## src/rtl/clock_ui_pkg.sv

```systemverilog
// Shared UI definitions for the digital clock: mode codes, arbiter states
// and the DIP-switch mode decode.
package clock_ui_pkg;

  localparam logic [1:0] MODE_WATCH     = 2'd0;
  localparam logic [1:0] MODE_SET       = 2'd1;
  localparam logic [1:0] MODE_ALARM     = 2'd2;
  localparam logic [1:0] MODE_STOPWATCH = 2'd3;

  localparam int unsigned RING_W = 8;

  typedef enum logic [1:0] {
    ST_RUN,
    ST_PEND,
    ST_CLR,
    ST_RING
  } state_t;

  // One-hot patterns select a mode; anything else falls back to the watch.
  function automatic logic [1:0] dip_decode(input logic [3:0] sw);
    logic [1:0] m;
    case (sw)
      4'b0001: m = MODE_SET;
      4'b0010: m = MODE_ALARM;
      4'b0100: m = MODE_STOPWATCH;
      default: m = MODE_WATCH;
    endcase
    return m;
  endfunction

endpackage

```

## src/rtl/ui_mode_arbiter_if.sv

```systemverilog
// Bundle between the UI arbiter and its environment (switches, mode blocks, LCD).
interface ui_mode_arbiter_if;
  logic [3:0]  dip_sw;
  logic [3:0]  sw_in;
  logic        en_1hz;
  logic        alarm_hit;
  logic        frame_done;
  logic        lcd_clear_ack;
  logic [1:0]  mode_sel;
  logic [15:0] sw_to_mode;
  logic        lcd_clear_req;
  logic        alarm_on;

  modport slave (
    input  dip_sw, sw_in, en_1hz, alarm_hit, frame_done, lcd_clear_ack,
    output mode_sel, sw_to_mode, lcd_clear_req, alarm_on
  );

  modport master (
    output dip_sw, sw_in, en_1hz, alarm_hit, frame_done, lcd_clear_ack,
    input  mode_sel, sw_to_mode, lcd_clear_req, alarm_on
  );
endinterface

```

## src/rtl/dip_stabilizer.sv

```systemverilog
// Decodes the DIP switches and only accepts a mode request once the decoded
// value has held for DIP_STABLE consecutive cycles.
module dip_stabilizer
  import clock_ui_pkg::*;
#(
  parameter int unsigned DIP_STABLE = 1000
) (
  input  logic       clk,
  input  logic       rst,
  input  logic [3:0] dip_sw,
  output logic [1:0] req_mode
);

  localparam int unsigned CW = (DIP_STABLE > 1) ? $clog2(DIP_STABLE) : 1;
  localparam logic [CW-1:0] CNT_LAST = CW'(DIP_STABLE - 1);

  logic [1:0]    decoded;
  logic [1:0]    last_q;
  logic [CW-1:0] cnt_q;

  assign decoded = dip_decode(dip_sw);

  // The change edge itself is stable cycle 1, so acceptance lands DIP_STABLE
  // edges after the pattern changes.
  always_ff @(posedge clk or posedge rst) begin
    if (rst) begin
      last_q   <= MODE_WATCH;
      cnt_q    <= '0;
      req_mode <= MODE_WATCH;
    end else if (decoded != last_q) begin
      last_q <= decoded;
      cnt_q  <= '0;
    end else if (cnt_q != CNT_LAST) begin
      cnt_q <= cnt_q + CW'(1);
    end else begin
      req_mode <= last_q;
    end
  end

endmodule

```

## src/rtl/ui_mode_arbiter.sv

```systemverilog
// Owns the active display mode, routes button edges to the active mode,
// synchronises mode changes with LCD frames and handles the alarm ring.
module ui_mode_arbiter
  import clock_ui_pkg::*;
#(
  parameter int unsigned DIP_STABLE = 1000,
  parameter int unsigned RING_SEC   = 30
) (
  input  logic               clk,
  input  logic               rst,
  ui_mode_arbiter_if.slave   bus
);

  logic [1:0]        req_mode;
  logic [3:0]        sw_prev;
  logic [3:0]        rise;

  state_t            state_q, state_n;
  logic [1:0]        mode_q, mode_n;
  logic [15:0]       route_q, route_n;
  logic              clr_q, clr_n;
  logic              ring_on_q, ring_on_n;
  logic [RING_W-1:0] ring_q, ring_n;

  dip_stabilizer #(.DIP_STABLE(DIP_STABLE)) u_dip_stabilizer (
    .clk      (clk),
    .rst      (rst),
    .dip_sw   (bus.dip_sw),
    .req_mode (req_mode)
  );

  // Previous levels reset high so a button held through reset never fires.
  always_ff @(posedge clk or posedge rst) begin
    if (rst) sw_prev <= '1;
    else     sw_prev <= bus.sw_in;
  end

  assign rise = bus.sw_in & ~sw_prev;

  always_ff @(posedge clk or posedge rst) begin
    if (rst) begin
      state_q   <= ST_RUN;
      mode_q    <= MODE_WATCH;
      route_q   <= '0;
      clr_q     <= 1'b0;
      ring_on_q <= 1'b0;
      ring_q    <= '0;
    end else begin
      state_q   <= state_n;
      mode_q    <= mode_n;
      route_q   <= route_n;
      clr_q     <= clr_n;
      ring_on_q <= ring_on_n;
      ring_q    <= ring_n;
    end
  end

  always_comb begin
    state_n   = state_q;
    mode_n    = mode_q;
    route_n   = '0;
    clr_n     = clr_q;
    ring_on_n = ring_on_q;
    ring_n    = ring_q;

    // Alarm preempts everything, including an in-flight clear handshake.
    if (bus.alarm_hit) begin
      state_n   = ST_RING;
      mode_n    = MODE_WATCH;
      clr_n     = 1'b0;
      ring_on_n = 1'b1;
      ring_n    = RING_W'(RING_SEC);
    end else begin
      case (state_q)
        ST_RUN: begin
          for (int unsigned m = 0; m < 4; m++) begin
            if (mode_q == 2'(m)) route_n[4*m +: 4] = rise;
          end
          if (req_mode != mode_q) state_n = ST_PEND;
        end
        ST_PEND: begin
          if (req_mode == mode_q) begin
            state_n = ST_RUN;
          end else if (bus.frame_done) begin
            mode_n  = req_mode;
            clr_n   = 1'b1;
            state_n = ST_CLR;
          end
        end
        ST_CLR: begin
          if (bus.lcd_clear_ack && clr_q) begin
            clr_n   = 1'b0;
            state_n = ST_RUN;
          end
        end
        ST_RING: begin
          if (bus.en_1hz && ring_q != '0) ring_n = ring_q - RING_W'(1);
          // The final tick, an already-empty counter or any press ends the ring;
          // the press itself is swallowed.
          if ((|rise) || ring_q == '0 || (bus.en_1hz && ring_q == RING_W'(1))) begin
            ring_n    = '0;
            ring_on_n = 1'b0;
            mode_n    = req_mode;
            clr_n     = 1'b1;
            state_n   = ST_CLR;
          end
        end
        default: state_n = ST_RUN;
      endcase
    end
  end

  assign bus.mode_sel      = mode_q;
  assign bus.sw_to_mode    = route_q;
  assign bus.lcd_clear_req = clr_q;
  assign bus.alarm_on      = ring_on_q;

endmodule
```

## src/flat_wrapper.sv

```systemverilog
// flat-port wrapper written by rule: the top's interface ports become plain ports
module ui_mode_arbiter_flat import clock_ui_pkg::*;
#(
  parameter int unsigned DIP_STABLE = 1000,
  parameter int unsigned RING_SEC   = 30
)
  (clk, rst, bus_dip_sw, bus_sw_in, bus_en_1hz, bus_alarm_hit, bus_frame_done, bus_lcd_clear_ack, bus_mode_sel, bus_sw_to_mode, bus_lcd_clear_req, bus_alarm_on);
  ui_mode_arbiter_if bus_i ();
  input  logic clk;
  input  logic rst;
  input wire logic [$bits(bus_i.dip_sw)-1:0] bus_dip_sw;
  input wire logic [$bits(bus_i.sw_in)-1:0] bus_sw_in;
  input wire logic [$bits(bus_i.en_1hz)-1:0] bus_en_1hz;
  input wire logic [$bits(bus_i.alarm_hit)-1:0] bus_alarm_hit;
  input wire logic [$bits(bus_i.frame_done)-1:0] bus_frame_done;
  input wire logic [$bits(bus_i.lcd_clear_ack)-1:0] bus_lcd_clear_ack;
  output wire logic [$bits(bus_i.mode_sel)-1:0] bus_mode_sel;
  output wire logic [$bits(bus_i.sw_to_mode)-1:0] bus_sw_to_mode;
  output wire logic [$bits(bus_i.lcd_clear_req)-1:0] bus_lcd_clear_req;
  output wire logic [$bits(bus_i.alarm_on)-1:0] bus_alarm_on;
  assign bus_i.dip_sw = bus_dip_sw;
  assign bus_i.sw_in = bus_sw_in;
  assign bus_i.en_1hz = bus_en_1hz;
  assign bus_i.alarm_hit = bus_alarm_hit;
  assign bus_i.frame_done = bus_frame_done;
  assign bus_i.lcd_clear_ack = bus_lcd_clear_ack;
  assign bus_mode_sel = bus_i.mode_sel;
  assign bus_sw_to_mode = bus_i.sw_to_mode;
  assign bus_lcd_clear_req = bus_i.lcd_clear_req;
  assign bus_alarm_on = bus_i.alarm_on;
  ui_mode_arbiter #(.DIP_STABLE(DIP_STABLE), .RING_SEC(RING_SEC)) u_core (.clk(clk), .rst(rst), .bus(bus_i));
endmodule
```

## config.mk

```make
export PLATFORM = asap7
export DESIGN_NAME = ui_mode_arbiter_flat
export DESIGN_NICKNAME = d
export VERILOG_FILES = /design/src/rtl/clock_ui_pkg.sv /design/src/rtl/ui_mode_arbiter_if.sv /design/src/rtl/dip_stabilizer.sv /design/src/rtl/ui_mode_arbiter.sv /design/src/flat_wrapper.sv
export SDC_FILE = /design/constraint.sdc
export NUM_CORES = 1
export LEC_CHECK = 0
export BUFFER_PORTS_ARGS = -buffer_cell BUFx2_ASAP7_75t_R
export CAP_MARGIN = 5
export CORE_MARGIN = 1.2
export CORE_UTILIZATION = 40
export CORNER = BC
export DETAILED_ROUTE_END_ITERATION = 8
export GPL_TIMING_DRIVEN = 0
export HOLD_SLACK_MARGIN = 12.0
export PLACE_DENSITY = 0.63
export SYNTH_ARGS = -nofsm -noshare
export SYNTH_HDL_FRONTEND = slang
export SYNTH_HIERARCHICAL = 1
export SYNTH_MINIMUM_KEEP_SIZE = 0
export SYNTH_SLANG_ARGS = --single-unit
```

## constraint.sdc

```tcl
# times in ps, capacitances in fF
create_clock -name clk -period 200 [get_ports clk]
set_input_delay 20 -clock clk [delete_from_list [all_inputs] [get_ports clk]]
set_output_delay 20 -clock clk [all_outputs]
set_load 0.5 [all_outputs]
```

## asap7_excerpts/config.mk

```make
# Excerpt of asap7/config.mk
# A value set with ?= is a default, which the design's own settings replace.
export DONT_USE_CELLS          = *x1p*_ASAP7* *xp*_ASAP7*
export DONT_USE_CELLS          += SDF* ICG*
export IO_PLACER_H             ?= M4
export IO_PLACER_V             ?= M5
export MIN_ROUTING_LAYER       ?= M2
export MIN_CLK_ROUTING_LAYER   ?= M4
export MAX_ROUTING_LAYER       ?= M7
```

## asap7_excerpts/tech.lef

```lef
# Excerpt of asap7/lef/asap7_tech_1x_201209.lef
LAYER M2
  TYPE ROUTING ;
  DIRECTION HORIZONTAL ;
  WIDTH 0.018 ;
  PITCH 0.045 0.036 ;
END M2
LAYER M3
  TYPE ROUTING ;
  DIRECTION VERTICAL ;
  PITCH 0.036 ;
  WIDTH 0.018 ;
END M3
LAYER M4
  TYPE ROUTING ;
  DIRECTION HORIZONTAL ;
  PITCH 0.048 ;
  WIDTH 0.024 ;
END M4
LAYER M5
  TYPE ROUTING ;
  DIRECTION VERTICAL ;
  PITCH 0.048 ;
  WIDTH 0.024 ;
END M5
LAYER M6
  TYPE ROUTING ;
  DIRECTION HORIZONTAL ;
  PITCH 0.064 ;
  WIDTH 0.032 ;
END M6
LAYER M7
  TYPE ROUTING ;
  DIRECTION VERTICAL ;
  PITCH 0.064 ;
  WIDTH 0.032 ;
  TYPE ROUTING ;
  DIRECTION VERTICAL ;
END M7
# Excerpt of asap7/lef/asap7sc7p5t_28_R_1x_220121a.lef
SITE asap7sc7p5t
  CLASS CORE ;
  SIZE 0.054 BY 0.270 ;
END asap7sc7p5t
```

## asap7_excerpts/setRC.tcl

```tcl
# Excerpt of asap7/setRC.tcl
# kohm/um and fF/um, for estimates until the routed wires are extracted.
set_layer_rc -layer M2 -resistance 4.62311E-02 -capacitance 1.84542E-01
set_layer_rc -layer M3 -resistance 3.63251E-02 -capacitance 1.53955E-01
set_layer_rc -layer M4 -resistance 2.03083E-02 -capacitance 1.89434E-01
set_layer_rc -layer M5 -resistance 1.93005E-02 -capacitance 1.71593E-01
set_layer_rc -layer M6 -resistance 1.18619E-02 -capacitance 1.76146E-01
set_layer_rc -layer M7 -resistance 1.25311E-02 -capacitance 1.47030E-01
set_wire_rc -signal -resistance 3.23151E-02 -capacitance 1.73323E-01
set_wire_rc -clock -resistance 5.13971E-02 -capacitance 1.44549E-01
```

## asap7_excerpts/cells.lib

```liberty
/* An excerpt, not the whole library; the values are those that the flow read. Cells: for some kinds
   of gate, the type with the most total area after synthesis of run 1. It also covers part of the
   worst setup path after synthesis of run 1. Delay tables are given for some arcs of that path, cut
   to the rows and columns near its slews and loads. The other tables are samples, cut to their
   first index points. Units and nominal conditions, the same in each file, are given once. Other
   cells, attributes and tables are omitted. */
/* asap7/lib/NLDM/asap7sc7p5t_INVBUF_RVT_FF_nldm_220122.lib.gz */
library (asap7sc7p5t_INVBUF_RVT_FF_nldm_211120) {
  delay_model : table_lookup;
  capacitive_load_unit (1,ff);
  leakage_power_unit : "1pW";
  time_unit : "1ps";
  voltage_unit : "1V";
  nom_temperature : 0;
  nom_voltage : 0.77;
  operating_conditions (PVT_0P77V_0C) {
    process : 1;
    temperature : 0;
    voltage : 0.77;
  }
  cell (INVx1_ASAP7_75t_R) {
    area : 0.04374;
    leakage_power () {
      value : 32.6162;
    }
    pin (Y) {
      direction : output;
      function : "!A";
    }
    pin (A) {
      direction : input;
      capacitance : 0.683716;
    }
  }
}
/* asap7/lib/NLDM/asap7sc7p5t_SIMPLE_RVT_FF_nldm_211120.lib.gz */
library (asap7sc7p5t_SIMPLE_RVT_FF_nldm_250407) {
  lu_table_template (delay_template_7x7) {
    variable_1 : input_net_transition;
    variable_2 : total_output_net_capacitance;
  }
  power_lut_template (power_template_7x7) {
    variable_1 : input_transition_time;
    variable_2 : total_output_net_capacitance;
  }
  cell (AND3x1_ASAP7_75t_R) {
    area : 0.08748;
    cell_leakage_power : 64.4823;
    leakage_power () {
      value : 64.4823;
    }
    pin (Y) {
      direction : output;
      function : "(A * B * C)";
      internal_power () {
        related_pin : "C";
        rise_power (power_template_7x7) {
          index_1 ("5, 10, 20");
          index_2 ("0.72, 1.44");
          values ( \
            "0.362125, 0.371959", \
            "0.351447, 0.361175", \
            "0.34154, 0.347904" \
          );
        }
      }
    }
    pin (A) {
      direction : input;
      capacitance : 0.653322;
    }
    pin (B) {
      direction : input;
      capacitance : 0.612447;
    }
    pin (C) {
      direction : input;
      capacitance : 0.645417;
    }
  }
  cell (AND3x2_ASAP7_75t_R) {
    area : 0.10206;
    pin (Y) {
      direction : output;
      function : "(A * B * C)";
      timing () {
        related_pin : "C";
        timing_sense : positive_unate;
        timing_type : combinational;
        cell_rise (delay_template_7x7) {
          index_1 ("5, 10, 20");
          index_2 ("1.44, 2.88");
          values ( \
            "20.8595, 23.7911", \
            "21.5565, 24.4839", \
            "22.8341, 25.763" \
          );
        }
      }
    }
    pin (A) {
      direction : input;
      capacitance : 0.654126;
    }
    pin (B) {
      direction : input;
      capacitance : 0.612335;
    }
    pin (C) {
      direction : input;
      capacitance : 0.645518;
    }
  }
  cell (NAND2x1_ASAP7_75t_R) {
    area : 0.08748;
    cell_leakage_power : 73.0228;
    leakage_power () {
      value : 73.0228;
    }
    pin (Y) {
      direction : output;
      function : "(!A) + (!B)";
      timing () {
        related_pin : "B";
        timing_sense : negative_unate;
        timing_type : combinational;
        cell_rise (delay_template_7x7) {
          index_1 ("5, 10, 20, 40");
          index_2 ("0.72, 1.44");
          values ( \
            "6.22961, 8.31209", \
            "7.80387, 9.91639", \
            "10.0462, 12.84", \
            "13.3297, 16.99" \
          );
        }
      }
    }
    pin (A) {
      direction : input;
      capacitance : 1.07898;
    }
    pin (B) {
      direction : input;
      capacitance : 1.08055;
    }
  }
  cell (OR3x1_ASAP7_75t_R) {
    area : 0.08748;
    pin (Y) {
      direction : output;
      function : "(A) + (B) + (C)";
      timing () {
        related_pin : "C";
        timing_sense : positive_unate;
        timing_type : combinational;
        cell_fall (delay_template_7x7) {
          index_1 ("10, 20");
          index_2 ("1.44, 2.88");
          values ( \
            "23.1986, 27.4568", \
            "24.8895, 29.1497" \
          );
        }
      }
    }
    pin (A) {
      direction : input;
      capacitance : 0.653695;
    }
    pin (B) {
      direction : input;
      capacitance : 0.613187;
    }
    pin (C) {
      direction : input;
      capacitance : 0.646268;
    }
  }
  cell (OR3x2_ASAP7_75t_R) {
    area : 0.10206;
    pin (Y) {
      direction : output;
      function : "(A) + (B) + (C)";
      timing () {
        related_pin : "C";
        timing_sense : positive_unate;
        timing_type : combinational;
        cell_fall (delay_template_7x7) {
          index_1 ("10, 20, 40, 80");
          index_2 ("2.88, 5.76");
          values ( \
            "28.2422, 32.9567", \
            "29.9376, 34.6591", \
            "32.9546, 37.7433", \
            "37.6557, 42.5685" \
          );
        }
      }
    }
    pin (A) {
      direction : input;
      capacitance : 0.654571;
    }
    pin (B) {
      direction : input;
      capacitance : 0.613134;
    }
    pin (C) {
      direction : input;
      capacitance : 0.643408;
    }
  }
  cell (OR4x1_ASAP7_75t_R) {
    area : 0.10206;
    pin (Y) {
      direction : output;
      function : "(A) + (B) + (C) + (D)";
      timing () {
        related_pin : "B";
        timing_sense : positive_unate;
        timing_type : combinational;
        cell_fall (delay_template_7x7) {
          index_1 ("20, 40, 80");
          index_2 ("2.88, 5.76");
          values ( \
            "34.3977, 42.3257", \
            "38.4304, 46.4657", \
            "44.6894, 52.8877" \
          );
        }
      }
    }
    pin (A) {
      direction : input;
      capacitance : 0.65693;
    }
    pin (B) {
      direction : input;
      capacitance : 0.613645;
    }
    pin (C) {
      direction : input;
      capacitance : 0.612334;
    }
    pin (D) {
      direction : input;
      capacitance : 0.630443;
    }
  }
}
/* asap7/lib/NLDM/asap7sc7p5t_SEQ_RVT_FF_nldm_220123.lib */
library (asap7sc7p5t_SEQ_RVT_FF_nldm_220123) {
  lu_table_template (delay_template_7x7) {
    variable_1 : input_net_transition;
    variable_2 : total_output_net_capacitance;
  }
  power_lut_template (passive_power_template_7x1) {
    variable_1 : input_transition_time;
  }
  cell (DFFASRHQNx1_ASAP7_75t_R) {
    area : 0.37908;
    leakage_power () {
      value : 190.671;
    }
    pin (QN) {
      direction : output;
      function : "IQN";
      timing () {
        related_pin : "CLK";
        timing_sense : non_unate;
        timing_type : rising_edge;
        cell_fall (delay_template_7x7) {
          index_1 ("5, 10");
          index_2 ("1.44, 2.88, 5.76");
          values ( \
            "40.4407, 46.7566, 56.3899", \
            "41.9779, 48.2945, 57.9249" \
          );
        }
      }
    }
    pin (CLK) {
      direction : input;
      capacitance : 0.503152;
      internal_power () {
        when : "(!D * !RESETN * !SETN * !QN)";
        rise_power (passive_power_template_7x1) {
          index_1 ("5, 10");
          values ( \
            "0.3345, 0.32966" \
          );
        }
      }
    }
    pin (D) {
      direction : input;
      capacitance : 0.623429;
    }
    pin (RESETN) {
      direction : input;
      capacitance : 0.802909;
    }
    pin (SETN) {
      direction : input;
      capacitance : 1.16446;
    }
    ff (IQN,IQNN) {
      clear : "!SETN";
      clocked_on : "CLK";
      next_state : "!D";
      preset : "!RESETN";
    }
  }
}
```

Yosys cells after proc, flatten, opt, wreduce, memory -nomap -nowiden
Index checks and enable logic that the tools add are counted.

Register bits: 48. Input port bits: 14. Logic and storage cells: 92.

$add $sub $neg: 2. Equal/unequal tests: 20. Muxes and demuxes: 34. Bitwise logic cells: 4. Reduce and logical (&&, ||, !) cells: 22.

Operator list (number): 16-bit two-way mux (2); 8-bit two-way mux (4); 10-bit two-way mux (2); 2-bit two-way mux (10); 4-bit two-way mux (4); 10-bit by 1-bit adder with 10-bit output (second input constant) (1); 10-bit != test (second input constant) (1); 3-bit by 2-bit != test with 1-bit output (second input constant) (3); 2-bit == test (second input constant) (4); 8-bit by 1-bit == test with 1-bit output (second input constant) (1); 8-bit logical NOT (1); 1-bit two-way mux (8); 2-bit case mux with 4 select lines (1); 4-bit AND reduction (2); 8-bit nonzero test (1); 8-bit by 1-bit subtractor with 8-bit output (second input constant) (1); 3-bit != test (second input constant) (2); 2-bit case mux with 3 select lines (1); 2-bit AND reduction (3); 2-bit nonzero test (3); 3-bit nonzero test (2); 5-bit AND reduction (1); 4-bit bitwise AND (1); 2-bit by 1-bit == test with 1-bit output (second input constant) (2); other kinds (15) (21).

Depth between registers and ports, before layout
Gate-level depths: netlist of run 1.

Depth in word-level cells: 8. Gate-level depth with buffers: 6. Gate-level depth less buffers: 6.

Modules after synthesis
Netlist of run 1, hierarchy kept.

By module, submodules not included: ui_mode_arbiter (instances 1, cells each 162, area each 24.538 sq um); dip_stabilizer (instances 1, cells each 81, area each 11.577 sq um).

Least setup slack after synthesis of run 1
OpenSTA, ideal clock, no wires.

Path kind: reg2reg. Start: register u_core.u_dip_stabilizer.cnt_q[1]. End: register u_core.u_dip_stabilizer.cnt_q[8]. Setup time: 14.8 ps. Arrival: 174.1 ps. Required time: 185.2 ps. Path slack: 11.1 ps. Stages on the path, launching flop included: 6. Path buffers: 0. Path through: DFFASRHQNx1 OR4x1 OR3x2 OR3x1 NAND2x1 AND3x2.

Word-level cells in the longest chain between the ends: 3. Elaborated cells between the ends (all ways): 5. Classes of those cells: add/sub (1); eq/ne (1); mux (2); reduce/logical (1).

Ends and longest elaborated chain: start: declaration (RTL line dip_stabilizer.sv:19) `logic [CW-1:0] cnt_q;`; start signal: assignment (RTL line dip_stabilizer.sv:34) `cnt_q <= cnt_q + CW'(1);`; 10-bit by 1-bit adder with 10-bit output (RTL line dip_stabilizer.sv:34); 10-bit two-way mux (RTL line dip_stabilizer.sv:33) `end else if (cnt_q != CNT_LAST) begin`; 10-bit two-way mux (RTL line dip_stabilizer.sv:30) `end else if (decoded != last_q) begin`.

Parallel ways exist; a longest one is shown, timed or not. The select of a mux whose other input is x is not followed. A chain may end at the register's enable or synchronous reset.

Final worst setup path of run 1
Start: register u_core.u_dip_stabilizer.cnt_q[0]. End: register u_core.u_dip_stabilizer.cnt_q[8].

The elaborated chain is that of the path after synthesis.

Use of the excerpt's cells after synthesis of run 1
Instances and area: DFFASRHQNx1 (number 48, total area 18.196 sq um); AND3x1 (number 23, total area 2.012 sq um); INVx1 (number 40, total area 1.750 sq um); NAND2x1 (number 14, total area 1.225 sq um); OR3x1 (number 9, total area 0.787 sq um); OR4x1 (number 3, total area 0.306 sq um); AND3x2 (number 1, total area 0.102 sq um); OR3x2 (number 1, total area 0.102 sq um); types not in the excerpt (30) (number 104, total area 11.635 sq um); all cells (number 243, total area 36.115 sq um).

Worst setup path after synthesis of run 1, arc by arc
OpenSTA, ideal clock, no wires.

Path kind: reg2reg. Clock arrival at the launching flip-flop: 0.0 ps.

Arc by arc: DFFASRHQNx1 (arc CLK->QN, edge in and out rise->fall, slew at the input 0.0 ps, fanout 6, load capacitance 4.61 fF, arc delay 51.0 ps, arrival at the output 51.0 ps); OR4x1 (arc B->Y, edge in and out fall->fall, slew at the input 35.0 ps, fanout 4, load capacitance 2.90 fF, arc delay 37.5 ps, arrival at the output 88.5 ps); OR3x2 (arc C->Y, edge in and out fall->fall, slew at the input 21.2 ps, fanout 5, load capacitance 3.98 fF, arc delay 31.9 ps, arrival at the output 120.4 ps); OR3x1 (arc C->Y, edge in and out fall->fall, slew at the input 16.9 ps, fanout 2, load capacitance 1.68 fF, arc delay 25.1 ps, arrival at the output 145.5 ps); NAND2x1 (arc B->Y, edge in and out fall->rise, slew at the input 13.7 ps, fanout 1, load capacitance 0.65 fF, arc delay 8.4 ps, arrival at the output 153.9 ps); AND3x2 (arc C->Y, edge in and out rise->rise, slew at the input 12.5 ps, fanout 1, load capacitance 0.62 fF, arc delay 20.2 ps, arrival at the output 174.1 ps).

Arrival: 174.1 ps. Required time: 185.2 ps. Path slack: 11.1 ps.

==> results of run 1 <==
registers in the layout, summed over array words and instances (netlist names):
register	cells
u_core/bus.sw_to_mode	16
u_core/u_dip_stabilizer/cnt_q	10
u_core/ring_q	8
u_core/sw_prev	4
u_core/bus.mode_sel	2
u_core/state_q	2
u_core/u_dip_stabilizer/last_q	2
u_core/u_dip_stabilizer/req_mode	2
u_core/bus.alarm_on	1
u_core/bus.lcd_clear_req	1
cells by family after synthesis:
kind of cell,count (synthesis)
XOR/XNOR,6
other,2
AO/OA/AOI/OAI,45
flip-flops,48
AND/OR/NAND/NOR,94
buffers and inverters,48
synth_stat cells:
cell and instances:
DFFASRHQNx1 48, INVx1 40, AND3x1 23, NAND2x1 14
AND2x2 11, AO21x1 11, OAI21x1 9, OR3x1 9
AND4x1 8, NAND3x1 6, OA21x2 6, AOI22x1 5
OR2x2 5, NOR2x1 4, AOI21x1 3, BUFx3 3
OA211x2 3, OR4x1 3, OR5x1 3, XOR2x2 3
AND4x2 2, AO21x2 2, AO22x1 2, BUFx6f 2
INVx2 2, OAI22x1 2, TIEHIx1 2, XNOR2x2 2
AND3x2 1, AND5x1 1, AO221x1 1, AO31x2 1
BUFx4 1, NOR2x2 1, OR2x4 1, OR3x2 1
OR4x2 1, XNOR2x1 1
per-layer routing:
metal	up-vias	global-route usage [%]	part of all wire, %
M3	86	11.4	50
M2	1370	12.2	41
M1	1005	-	-
M5	0	1.63	2.9
M7	-	0	0
M6	0	0	0
M4	16	1.78	6.2
report_power, final:
group | leakage (nW) | internal [W] | total [W] | switching, W
registers | 5.16 | 0.000280 | 0.000313 | 0.0000325
logic | 16.2 | 0.000110 | 0.000226 | 0.000116
clock network | 0.409 | 0.0000460 | 0.000176 | 0.000130
total | 21.8 | 0.000437 | 0.000715 | 0.000278
cell type report:
| type | count | area (µm²) | area share, % |
|---|---|---|---|
| sequential | 48 | 18.2 | 39.7 |
| multi-input combinational | 145 | 15.3 | 33.4 |
| timing repair buffer | 65 | 4.83 | 10.5 |
| tie | 48 | 2.10 | 4.58 |
| tap | 68 | 1.98 | 4.33 |
| inverter | 42 | 1.87 | 4.07 |
| buffer | 6 | 0.714 | 1.56 |
| clock inverter | 3 | 0.467 | 1.02 |
| clock buffer | 5 | 0.365 | 0.795 |
repair_timing:
action	4_1_cts	5_1_grt
pin swaps	0	3
setup endpoints to repair	1	9
setup buffers	1	5
hold buffers	25	1
resized for setup	0	1
hold endpoints to repair	40	1
final timing paths:
path / endpoint / cells after the start / slack (ps) / start
worst min-delay path: u_core/sw_prev[2] / 4 / 14 / bus_sw_in[2]
worst min register to register: u_core/u_dip_stabilizer/req_mode[1] / 1 / 39 / u_core/u_dip_stabilizer/req_mode[1]
min in group asynchronous: u_core/u_dip_stabilizer/cnt_q[2] / 4 / 15 / rst
worst max-delay path: u_core/u_dip_stabilizer/cnt_q[8] / 6 / 3 / u_core/u_dip_stabilizer/cnt_q[0]
max in group asynchronous: u_core/sw_prev[2] / 3 / 86 / rst
worst max register to register: u_core/u_dip_stabilizer/cnt_q[8] / 6 / 3 / u_core/u_dip_stabilizer/cnt_q[0]
metrics by stage:
step | util (%) | hold WS, ps
5_1_grt | 52.8 | 12.0
3_5_place_dp | 49.0 | 26.7
6_report | 52.8 | 14.0
2_1_floorplan | - | 10.0
4_1_cts | 52.2 | 12.3
3_3_place_gp | 49.0 | 26.4
tightest hold or removal path, stage by stage:
cell   delay, ps
BUFx2         10
BUFx2         12
BUFx2         14
BUFx2         17
==> results by group, run 1 <==
Detailed routing
  – DR WL M3: 305 µm
  – WL M4: 38 µm
  – DRT antenna net count: 0
  – M2 WL: 249 µm
  – Vias post-DR: 2477
  – WL final: 612 µm
  – Initial DRC Count: 64
  – Number of detailed-route iterations in the first pass: 3
  – WL/cell: 1.42 µm
  – Post-DR vias/cell: 5.76
  – DRC errors left: 0

Clock network
  – Root Driver: BUFx2
  – CTS clk-pin slew, worst paths: 35 ps
  – CTS tree: done
  – TritonCTS Sinks: 48
  – Skew-Pair Late Insertion Delay: 44 ps
  – Maximum clock insertion buffer count: 2
  – CTS Buf Count: 5
  – H-tree levels: 2

Synthesis
  – Largest family of logic cells by synthesized area: simple AND/OR/NAND/NOR gates
  – Post-synthesis cell type count: 38
  – Area fraction of the dominant cell type after synthesis: 50.4%
  – Cell count after synthesis: 243
  – Post-synthesis adder-cell area fraction: 0%
  – Post-synthesis compound-gate area fraction: 14.4%
  – Register area share after synthesis: 50.4%
  – Synth area leader: DFFASRHQNx1
  – Simple-gate share of the synthesized area: 25.3%
  – Synth Register Bits: 48
  – Warnings, synthesis: 34
  – Top cells by area, synth: DFFASRHQNx1, AND3x1, INVx1
  – Synth Cell Area: 36.1 µm²
  – XOR/XNOR Fraction of Synth Area: 2.70%
  – Avg Cell Area, Syn: 0.149 µm²

Floorplan
  – Initial Utilization: 41.6%
  – Die Width: 11.9 µm
  – IO Count: 34
  – Core ar.: 86.8 µm²
  – Chip height: 11.9 µm
  – Rows: 34
  – DIE AREA: 142 µm²

Global routing
  – Largest net degree at the start of global routing: 35
  – Tot GR Track Use: 5.53%
  – Number of global-route vias before repair: 2310
  – Gr ovfl total: 0
  – Global-route wire length before repair: 1.03 mm

Flow run
  – Max-cap violations: 0

STA
  – Tmin final: 197 ps
  – Final hold vios: 0
  – PnR worst setup slack: 3.05 ps
  – Worst slew pin tran: 214 ps
  – RSZ-0062 raised after global routing: yes
  – Clk_skew: 5.78 ps
  – Slew HR: 33.0%
  – Slew Viols, Final: 0
  – Post-route setup TNS: 0 ps
  – Achievable frequency: 5080 MHz
  – Final setup fails: 0
  – Crit share post-route: 98.5%

Final layout
  – Final cell count without fillers: 430
  – Most common cell after layout, fill and taps aside: BUFx2
  – Final-stage net count: 375
  – Filler Cell Count: 481
  – Share of layout cells above drive strength 1: 33.4%
  – Layout area overhead: 26.9%
  – Design area: 45.8 µm²
  – Most frequent cells in the layout: BUFx2, DFFASRHQNx1, TIEHIx1
  – # diodes: 0

Placed design
  – DP HPWL: 443 µm
  – DP Area: 42.5 µm²
  – Gpl congestion: 0.519
  – Setup WS pre-CTS: 3.16 ps
  – Input/output buffers: 33
  – Placed cell count: 390

Worst setup path
  – CP Buf/Inv Count: 1
  – CP max stage cell: DFFASRHQNx1
  – Crit path DAT: 226 ps
  – Dominant delay contributor by cell family on the critical path: simple AND/OR/NAND/NOR gates
  – Worst setup SP type: flop
  – Crit Path Class: flop to flop
  – Required @ worst endpoint: 229 ps
  – Critical Path End Type: flop
  – Worst path cell trace: BUFx6f > OR4x1 > OR3x2 > OR3x1 > NAND2x1 > AND3x2
  – Worst-path maximum fanout: 7
  – Critical Path Max Stage Delay: 47 ps

Status
  – Outcome: completed

Worst hold path
  – Hold Crit Class: input port to flop

Power
  – Maximum vdd drop: 0.00364 V
  – Total chip power: 0.000715 W
  – Total power per unit cell area: 15600 nW/µm²
  – Leakage power: 21.8 nW
Note: power is estimated with default switching activity, not from simulation.
==> run 2, diff against run 1 <==
--- a/config.mk
+++ b/config.mk
@@ -14,8 +14,7 @@
 export GPL_TIMING_DRIVEN = 0
 export HOLD_SLACK_MARGIN = 12.0
 export PLACE_DENSITY = 0.63
+export SKIP_CTS_REPAIR_TIMING = 1
 export SYNTH_ARGS = -nofsm -noshare
 export SYNTH_HDL_FRONTEND = slang
-export SYNTH_HIERARCHICAL = 1
-export SYNTH_MINIMUM_KEEP_SIZE = 0
 export SYNTH_SLANG_ARGS = --single-unit
==> results by group, run 2 <==
Flow run
  – Max-cap violations: 0 (unchanged)

Final layout
  – Most frequent cells in the layout: BUFx2, DFFASRHQNx1, TIEHIx1
  – # diodes: 0 (unchanged)
  – Max reg flops: 16 (unchanged)
  – Most common cell after layout, fill and taps aside: BUFx2
  – Layout area overhead: 33.2%
  – Final cell count without fillers: 432 (+0.47%)
  – Design area: 46.7 µm² (+2.0%)
  – Share of layout cells above drive strength 1: 36.8% (+3.4 points)
  – Final-stage net count: 377 (+0.53%)

STA
  – Worst slew pin tran: 41.1 ps (-173 ps)
  – Slew Viols, Final: 0 (unchanged)
  – Clk_skew: 4.63 ps (-1.15 ps)
  – Final setup fails: 1 (+1)
  – RSZ-0062 raised after global routing: yes
  – Crit share post-route: 100% (+1.8 points)
  – Hold WS: 17.4 ps (+3.40 ps)
  – PnR worst setup slack: -0.650 ps (-3.70 ps)
  – Tmin final: 201 ps (+3.70 ps)
  – Slew HR: 87.2% (+54 points)
  – Achievable frequency: 4980 MHz (-1.8%)
  – Final hold vios: 0 (unchanged)

Clock network
  – CTS clk-pin slew, worst paths: 35 ps (about the same)
  – Maximum clock insertion buffer count: 2 (unchanged)
  – CTS tree: done
  – H-tree levels: 2 (unchanged)
  – Root Driver: BUFx2
  – CTS Buf Count: 5 (unchanged)
  – Skew-Pair Late Insertion Delay: 43 ps (about the same)
  – TritonCTS Sinks: 48 (unchanged)

Detailed routing
  – Post-DR vias/cell: 5.94 (+3.0%)
  – WL/cell: 1.49 µm (+4.7%)
  – DRC errors left: 0 (unchanged)
  – Initial DRC Count: 89 (+39%)
  – WL M4: 58 µm (+53%)
  – WL final: 644 µm (+5.2%)
  – DR WL M3: 318 µm (+4.3%)
  – Vias post-DR: 2564 (+3.5%)
  – Number of detailed-route iterations in the first pass: 3 (unchanged)
  – DRT antenna net count: 0 (unchanged)
  – M2 WL: 246 µm (-1.2%)

Synthesis
  – Commonest cells in the netlist: DFFASRHQNx1, INVx1, AND3x1, AND5x1
  – Post-synthesis adder-cell area fraction: 0% (unchanged)
  – Warnings, synthesis: 1 (-97%)
  – Area fraction of the dominant cell type after synthesis: 51.8% (+1.5 points)
  – Synth Cell Area: 35.1 µm² (-2.8%)
  – Post-synthesis cell type count: 35 (-7.9%)
  – Post-synthesis compound-gate area fraction: 14.2% (-0.16 points)
  – Synth Register Bits: 48 (unchanged)
  – Top-count cell post-synth: DFFASRHQNx1
  – Synth area leader: DFFASRHQNx1
  – Largest family of logic cells by synthesized area: simple AND/OR/NAND/NOR gates
  – Cell count after synthesis: 227 (-6.6%)
  – XOR/XNOR Fraction of Synth Area: 4.15% (+1.4 points)
  – Simple-gate share of the synthesized area: 22.5% (-2.8 points)
  – Top cells by area, synth: DFFASRHQNx1, INVx1, AND5x1
  – Register area share after synthesis: 51.8% (+1.5 points)
  – Top FF cell, synth: DFFASRHQNx1
  – Post-synth ARST share: 100% (unchanged)
  – Avg Cell Area, Syn: 0.155 µm² (+4.0%)

Placed design
  – Placed cell count: 377 (-3.3%)
  – Input/output buffers: 33 (unchanged)
  – DP Area: 42.1 µm² (-1.1%)
  – DP HPWL: 450 µm (+1.5%)
  – Gpl congestion: 0.544 (+4.7%)

Worst hold path
  – Hold Path Depth: 4 (unchanged)
  – WHS Endpoint: u_core.state_q[0]
  – Min-Delay Startpoint: bus_lcd_clear_ack
  – Hold Crit Class: input port to flop

Floorplan
  – DIE AREA: 138 µm² (-2.3%)
  – Core ar.: 85.3 µm² (-1.7%)
  – IO Count: 34 (unchanged)
  – Chip height: 11.8 µm (-1.1%)
  – Rows: 34 (unchanged)
  – Die Width: 11.8 µm (-1.1%)
  – Initial Utilization: 41.2% (-0.47 points)

Status
  – Failing checks: negative setup slack
  – Outcome: finished with violations

Worst setup path
  – R2R Path End: u_core.bus.lcd_clear_req
  – Worst R2R Start: u_core.sw_prev[1]
  – Worst path cell trace: AO22x1 > AO221x1 > BUFx6f > OR3x2 > OA211x2 > OAI21x1
  – Reg2reg setup slack: -0.6 ps (-4 ps)
  – Critical Path End Type: flop
  – Worst-path maximum fanout: 5 (-2)
  – Reg2Reg Depth: 6 (unchanged)
  – Critical Path Max Stage Delay: 54 ps (+7 ps)
  – Worst setup SP type: flop
  – Crit path DAT: 229 ps (+3 ps)
  – CP max stage cell: DFFASRHQNx1
  – Required @ worst endpoint: 229 ps (about the same)
  – Crit Path Class: flop to flop

Power
  – Maximum vdd drop: 0.00632 V (+74%)
  – Total power per unit cell area: 22100 nW/µm² (+41%)
  – Leakage power: 22.4 nW (+2.6%)
  – Total chip power: 0.00103 W (+44%)

Global routing
  – GR M4 Demand/Resource: 1.95% (+0.17 points)
  – M3 Usage GRT: 10.3% (-1.0 points)
  – Gr ovfl total: 0 (unchanged)
  – Largest net degree at the start of global routing: 22 (-37%)
  – Busiest grt layer: M2
  – Global-route wire length before repair: 998 µm (-3.0%)
  – M2 Usage GRT: 12.8% (+0.67 points)
  – Tot GR Track Use: 5.45% (-0.078 points)
  – Number of global-route vias before repair: 2145 (-7.1%)
==> run 2: changes by cell type after synthesis, sizes merged, moves of 4 or more <==
cell   before  now
NAND2      14    9
AND5        1   13
AO21       13    5
XNOR2       3    7
NAND3       6    1
AND3       24   16
AOI21       3    8
AND2       11    3
==> run 2: power by group <==
group	internal, W	leakage (nW)	switching (W)
logic	0.000245	16.8	0.000238
clock network	0.0000459	0.409	0.000127
registers	0.000327	5.18	0.0000483
==> run 2: worst max-delay path by stage <==
stage,startpoint,endpoint,slack (ps),depth (start not counted)
final,u_core.sw_prev[1],u_core.bus.lcd_clear_req,-0.6,6
after CTS,u_core.sw_prev[2],u_core.ring_q[7],-14,6
after global routing,u_core.sw_prev[1],u_core.bus.lcd_clear_req,-4,6
after global placement,u_core.sw_prev[2],u_core.ring_q[7],-5,6
after detailed placement,u_core.sw_prev[1],u_core.ring_q[7],-6,6
after floorplan,u_core.sw_prev[2],u_core.ring_q[7],6,6
==> run 2: final cells by class <==
class                   instances  area [µm²]
fillers                       465        38.5
flip-flops and latches         48        18.2
multi-input cells             131        14.5
repair buffers                 82        6.60
tie cells                      48        2.10
well taps                      68        1.98
inverters                      39        1.71
plain buffers                   8       0.816
clock inverters                 3       0.467
clock buffers                   5       0.365
==> run 2: routing by layer <==
layer	part of all wire, %	up-vias
M1	-	1011
M2	38	1407
M3	49	125
M4	9.0	21
M5	3.3	0
M6	0	0
M7	0	-
==> run 2: metrics by stage <==
stage / utilization (%) / setup WS [ps] / setup TNS [ps]
CTS: 50.3 / -14.0 / -19.8
global placement: 48.7 / -5.20 / -5.20
finish: 54.8 / -0.650 / -0.650
detailed placement: 49.3 / -5.78 / -5.78
floorplan: - / 6.19 / 0
global route: 54.8 / -4.49 / -11.9
==> run 2: cells by family after synthesis <==
family,Yosys count
other,1
AOI/OAI and AO/OA,42
xor gates and xnor gates,9
and+or+nand+nor,80
buffers and inverters,47
DFF,48
==> run 2: critical path: cells and delay by family, from the launching register on <==
kind / cells / cell delay (ps)
flip-flops: 1 / 54
AND/OR/NAND/NOR: 1 / 29
buffers and inverters: 1 / 15
AO/OA/AOI/OAI: 4 / 87
